===== src/rtl/iq_if.sv =====
// Decode/dispatch handshake bundle for issue_queue.
// The master side is decode plus dispatch; the slave side is the queue itself.
interface iq_if #(
    parameter int unsigned DEPTH = 16,
    parameter int unsigned PW    = 106
);
    localparam int unsigned CW = $clog2(DEPTH) + 1;

    logic [1:0]    in_valid;
    logic [PW-1:0] inst0_in;
    logic [PW-1:0] inst1_in;
    logic          iq_allin;
    logic [PW:0]   inst0_to_dispatch;
    logic [PW:0]   inst1_to_dispatch;
    logic [1:0]    issue_enable;
    logic [CW-1:0] iq_count;
    logic          iq_empty;

    modport master (
        output in_valid, inst0_in, inst1_in, issue_enable,
        input  iq_allin, inst0_to_dispatch, inst1_to_dispatch, iq_count, iq_empty
    );

    modport slave (
        input  in_valid, inst0_in, inst1_in, issue_enable,
        output iq_allin, inst0_to_dispatch, inst1_to_dispatch, iq_count, iq_empty
    );
endinterface


===== src/rtl/issue_queue.sv =====
// Dual-ported in-order instruction FIFO between decode and dispatch.
// Accepts up to two entries per cycle, retires 0-2, presents the two oldest with a busy bit.
module issue_queue #(
    parameter int unsigned DEPTH = 16,
    parameter int unsigned PW    = 106
) (
    input  logic clk,
    input  logic rst_,
    input  logic flush,
    iq_if.slave  bus
);
    localparam int unsigned AW = $clog2(DEPTH);
    localparam int unsigned CW = AW + 1;

    logic [PW-1:0] mem [DEPTH];

    logic [AW-1:0] head_q, head_d, tail_q, tail_d;
    logic [AW-1:0] head_p1, tail_p1;
    logic [CW-1:0] count_q, count_d;
    logic          allin;
    logic [1:0]    push, pop_req, pop;

    assign head_p1 = head_q + AW'(1);
    assign tail_p1 = tail_q + AW'(1);

    // Conservative: derived from registered count, ignores any same-cycle pop.
    assign allin = (count_q <= CW'(DEPTH - 2));

    always_comb begin
        push = 2'd0;
        if (allin) begin
            case (bus.in_valid)
                2'b01:   push = 2'd1;
                2'b11:   push = 2'd2;
                default: push = 2'd0;
            endcase
        end

        case (bus.issue_enable)
            2'b01:   pop_req = 2'd1;
            2'b10:   pop_req = 2'd2;
            default: pop_req = 2'd0;
        endcase

        // Clamp to occupancy so the queue never underflows.
        pop = pop_req;
        if (count_q < CW'(pop_req)) begin
            pop = count_q[1:0];
        end

        head_d  = head_q + AW'(pop);
        tail_d  = tail_q + AW'(push);
        count_d = count_q + CW'(push) - CW'(pop);
        if (flush) begin
            head_d  = '0;
            tail_d  = '0;
            count_d = '0;
        end
    end

    always_ff @(posedge clk or negedge rst_) begin
        if (!rst_) begin
            head_q  <= '0;
            tail_q  <= '0;
            count_q <= '0;
        end else begin
            head_q  <= head_d;
            tail_q  <= tail_d;
            count_q <= count_d;
        end
    end

    // Storage is not reset or cleared on flush; the busy gating hides stale entries.
    always_ff @(posedge clk) begin
        if (!flush && push != 2'd0) begin
            mem[tail_q] <= bus.inst0_in;
            if (push == 2'd2) begin
                mem[tail_p1] <= bus.inst1_in;
            end
        end
    end

    always_comb begin
        bus.inst0_to_dispatch = '0;
        bus.inst1_to_dispatch = '0;
        if (count_q >= CW'(1)) begin
            bus.inst0_to_dispatch = {mem[head_q], 1'b1};
        end
        if (count_q >= CW'(2)) begin
            bus.inst1_to_dispatch = {mem[head_p1], 1'b1};
        end
    end

    assign bus.iq_allin = allin;
    assign bus.iq_count = count_q;
    assign bus.iq_empty = (count_q == '0);

endmodule


===== src/flat_wrapper.sv =====
// flat-port wrapper written by rule: the top's interface ports become plain ports
module issue_queue_flat 
#(
    parameter int unsigned DEPTH = 16,
    parameter int unsigned PW    = 106
)
  (clk, rst_, flush, bus_in_valid, bus_inst0_in, bus_inst1_in, bus_issue_enable, bus_iq_allin, bus_inst0_to_dispatch, bus_inst1_to_dispatch, bus_iq_count, bus_iq_empty);
  iq_if #(.DEPTH(DEPTH), .PW(PW)) bus_i ();
  input  logic clk;
  input  logic rst_;
  input  logic flush;
  input wire logic [$bits(bus_i.in_valid)-1:0] bus_in_valid;
  input wire logic [$bits(bus_i.inst0_in)-1:0] bus_inst0_in;
  input wire logic [$bits(bus_i.inst1_in)-1:0] bus_inst1_in;
  input wire logic [$bits(bus_i.issue_enable)-1:0] bus_issue_enable;
  output wire logic [$bits(bus_i.iq_allin)-1:0] bus_iq_allin;
  output wire logic [$bits(bus_i.inst0_to_dispatch)-1:0] bus_inst0_to_dispatch;
  output wire logic [$bits(bus_i.inst1_to_dispatch)-1:0] bus_inst1_to_dispatch;
  output wire logic [$bits(bus_i.iq_count)-1:0] bus_iq_count;
  output wire logic [$bits(bus_i.iq_empty)-1:0] bus_iq_empty;
  assign bus_i.in_valid = bus_in_valid;
  assign bus_i.inst0_in = bus_inst0_in;
  assign bus_i.inst1_in = bus_inst1_in;
  assign bus_i.issue_enable = bus_issue_enable;
  assign bus_iq_allin = bus_i.iq_allin;
  assign bus_inst0_to_dispatch = bus_i.inst0_to_dispatch;
  assign bus_inst1_to_dispatch = bus_i.inst1_to_dispatch;
  assign bus_iq_count = bus_i.iq_count;
  assign bus_iq_empty = bus_i.iq_empty;
  issue_queue #(.DEPTH(DEPTH), .PW(PW)) u_core (.clk(clk), .rst_(rst_), .flush(flush), .bus(bus_i));
endmodule

===== config.mk =====
export PLATFORM = asap7
export DESIGN_NAME = issue_queue_flat
export DESIGN_NICKNAME = d
export VERILOG_FILES = /design/src/rtl/iq_if.sv /design/src/rtl/issue_queue.sv /design/src/flat_wrapper.sv
export SDC_FILE = /design/constraint.sdc
export NUM_CORES = 2
export LEC_CHECK = 0
export ABC_AREA = 1
export BUFFER_PORTS_ARGS = -buffer_cell BUFx3_ASAP7_75t_R
export CAP_MARGIN = 20
export CELL_PAD_IN_SITES_DETAIL_PLACEMENT = 0
export CELL_PAD_IN_SITES_GLOBAL_PLACEMENT = 1
export CORE_MARGIN = 0.75
export CORE_UTILIZATION = 45
export CORNER = BC
export DETAILED_ROUTE_END_ITERATION = 10
export GPL_TIMING_DRIVEN = 0
export PLACE_DENSITY = 0.8
export SETUP_SLACK_MARGIN = 50.0
export SYNTH_ARGS = -nofsm -noshare
export SYNTH_HDL_FRONTEND = slang
export SYNTH_SLANG_ARGS = --single-unit

===== constraint.sdc =====
# times in ps, capacitances in fF
create_clock -name clk -period 610 [get_ports clk]
set_input_delay 122 -clock clk [delete_from_list [all_inputs] [get_ports clk]]
set_output_delay 122 -clock clk [all_outputs]
set_load 2 [all_outputs]

==> reports/summary.txt <==
outcome: complete, no violations
Inst Count DP: 20.1k
CP Launch Type: register
register clock-pin slew on the reported worst setup and hold paths: 21 ps
Total GRT Usage: 22.4%
Seq/Total Area, Yosys: 25.3%
Leak: 1440 nW
Post-Route WL: 89.9 mm
share of the synthesized area in the top cell type: 25.1%
Max-slew headroom: 13.1%
power per cell area: 10000 nW/um^2
gpl congestion: 0.677
simple-gate area share of the yosys netlist: 41.1%
Yosys reg bits: 1709
die height: 67.7 um
via density per instance: 8.71
worst reg2reg startpoint: u_core.bus.iq_count[1]$_DFF_PN0_
vias in the first global route: 140k
crit path to: bus_inst1_to_dispatch[5]
Period minus WS final: 562 ps
area leader, netlist: DFFHQNx1
grt ovf: 0
Worst VDD drop: 5.79 mV
first-pass GRT wire length: 114 mm
die area: 4580 um^2
YS warnings: 1
Slew Viols, Final: 0
reg2reg path depth: 11
pin count of the biggest net entering global routing: 24
Worst setup EP type: output port
post-synthesis compound-gate area fraction: 23.3%
later-pin clock latency in the skew report: 119 ps
ANT nets after route: 0
Netlist cell types: 36
Max Fclk: 1780 MHz
area occupied by multi-input gates: 1270 um^2
clk root buf: BUFx16f
CTS tree: done
Worst Skew: 17.9 ps
DRC violation count after routing: 0
postcts setup bufs: 0
total negative slack: 0 ps
Pre-Repair DR Iteration Count: 6
TritonCTS Sinks: 1709
final setup fails: 0
arrival time worst endpoint: 440 ps
clk buf depth: 4
Critical R2R Capture: u_core.mem[0][102]$_DFFE_PP_
Max FO, Critical Path: 10
Rows: 244
xor-xnor portion of the synthesized cell area: 0.0325%
FF/Latch Area: 499 um^2
DR iter-0 viols: 3356
Filler cells: 24.7k
Max Cap Viol: 0
Adder-Cell Fraction of Synth Area: 0.0414%
largest family of logic cells by synthesized area: simple AND/OR/NAND/NOR gates
CORE AREA: 4360 um^2
P&R area growth vs syn: 6.03%
Synth Instances: 19.0k
Die W: 67.7 um
Initial Utilization: 45.3%
crit path from: u_core.head_q[0]$_DFF_PN0_
final-report hold violation count: 0
Num CTS Buffers: 105
htree depth: 3
nets@finish: 19.7k
ant diodes: 0
Cell Area, Synth: 1970 um^2
ranking of synthesized cells by area: DFFHQNx1 (25%), NAND2x1 (17%), NOR2x1 (15%)
Hold Path Class: in2async
RSZ-0062 raised after global routing: true
num ports: 440
Critical Path RT: 488 ps
post-route clock period utilization: 92.2%
worst reg2reg setup slack: 130 ps
layout cell share with drive strength beyond 1: 18.7%
routed length per instance: 4.42 um
Cell Count, Final, Fillers Out: 20.3k
Worst Max-Slew Pin Slew: 278 ps
HPWL Detailed: 66.1 mm
Setup Crit Path Kind: reg2out
I/O Buffers: 437
Vias: 177k
average cell area after synthesis: 0.104 um^2
-- power breakdown --
group          internal [mW]  leakage, nW  switching (mW)
clock network           2.58         54.8            1.78
registers               5.51          273           0.560
logic                   3.92         1110            6.56
-- per-layer routing --
metal	global-route usage, %	vias up	wire length (um)
M7	0	-	16
M6	0.859	16	531
M5	8.05	266	5400
M4	13.5	2618	17100
M3	42.0	18024	39300
M2	46.6	95861	27600
M1	-	60218	-
-- worst max-delay path, stage by stage, from the launching register on --
cell and delay (ps):
DFFASRHQNx1 40, BUFx2 25, INVx1 12, BUFx2 25, BUFx3 37, BUFx2 40
AOI22x1 23, NOR2x1 12, NOR2x1 12, AOI21x1 13, OAI21x1 13, AOI21x1 22
BUFx3 22
-- sequential cells by signal, summed over array words and instances (netlist names) --
register             flops
u_core.tail_q            4
u_core.bus.iq_count      5
u_core.mem            1696
u_core.head_q            4
-- cell usage in the layout, fill, tap and decap left out, types with 10 or more instances in the layout --
cell type and instances:
INVx1 1842, NAND2x1 3926, BUFx6f 28, DFFHQNx1 1696, BUFx2 1378, NOR2x1 3403, AND3x1 412, NAND3x1 35
TIEHIx1 13, AO22x1 33, OR4x1 68, AO21x1 3080, BUFx12 16, NAND3x2 12, BUFx3 593, NOR3x2 11
OA21x2 105, INVx3 13, BUFx4f 63, BUFx24 98, OR2x2 95, DFFASRHQNx1 13, AOI22x1 343, NOR2x2 10
OAI21x1 587, AOI21x1 455, AO221x1 13, AND2x2 1187
-- worst min path at each step --
stage | start | end | slack (ps) | cells after the start
after floorplan | u_core.mem[7][92]$_DFFE_PP_ | u_core.mem[7][92]$_DFFE_PP_ | 47 | 3
after global placement | u_core.mem[7][32]$_DFFE_PP_ | u_core.mem[7][32]$_DFFE_PP_ | 49 | 3
after detailed placement | u_core.mem[7][32]$_DFFE_PP_ | u_core.mem[7][32]$_DFFE_PP_ | 49 | 3
after CTS | rst_ | u_core.head_q[3]$_DFF_PN0_ | 2 | 2
after global routing | rst_ | u_core.head_q[1]$_DFF_PN0_ | 18 | 2
final | rst_ | u_core.head_q[3]$_DFF_PN0_ | 19 | 2
-- metrics by stage --
stage	utilization [%]	instance area [um^2]	power, mW	worst slack [ps]	hold slack (ps)
after global placement	46.6	2030	16.3	56.3	49.0
after detailed placement	46.7	2030	16.3	81.8	49.0
final	48.0	2090	20.9	47.7	19.3
after CTS	48.0	2090	20.5	48.5	1.67
after global routing	48.0	2090	21.1	47.0	18.1
after floorplan	-	1970	13.4	263	47.1
-- cell usage after synthesis, drive strengths merged --
| cell | count |
|---|---|
| AND2 | 1188 |
| AND3 | 412 |
| AO21 | 3080 |
| AO22 | 33 |
| AO221 | 13 |
| AOI21 | 455 |
| AOI22 | 343 |
| BUF | 1589 |
| DFFASRHQN | 13 |
| DFFHQN | 1696 |
| FA | 4 |
| INV | 1851 |
| NAND2 | 3931 |
| NAND3 | 47 |
| NOR2 | 3413 |
| NOR3 | 15 |
| OA21 | 105 |
| OA211 | 1 |
| OA22 | 5 |
| OAI21 | 587 |
| OAI22 | 1 |
| OR2 | 95 |
| OR3 | 1 |
| OR4 | 68 |
| TIEHI | 1 |
| XOR2 | 4 |
-- cell families after synthesis --
logic type                 count (synthesis)
adders and majority gates                  4
and+or+nand+nor                         9170
AOI/OAI and AO/OA                       4623
xor gates and xnor gates                   4
DFF                                     1709
buffers and inverters                   3440
other                                      1
-- final cells by class --
class                   count  area share [%]
well taps                 734            1.02
repair buffers            449            1.92
inverters                1851            3.88
tie cells                  13          0.0272
multi-input cells       13801            60.8
flip-flops and latches   1709            23.9
clock buffers             160            2.53
clock inverters            20          0.0823
plain buffers            1589            5.84
-- what timing repair did --
item / CTS / global route
endpoints found under the setup margin: 212 / 11
endpoints found under the hold margin: 13 / 0
pin swaps: 1 / 0
hold buffers: 2 / 0
resized for setup: 114 / 6
Note: power is estimated with default switching activity, not from simulation.
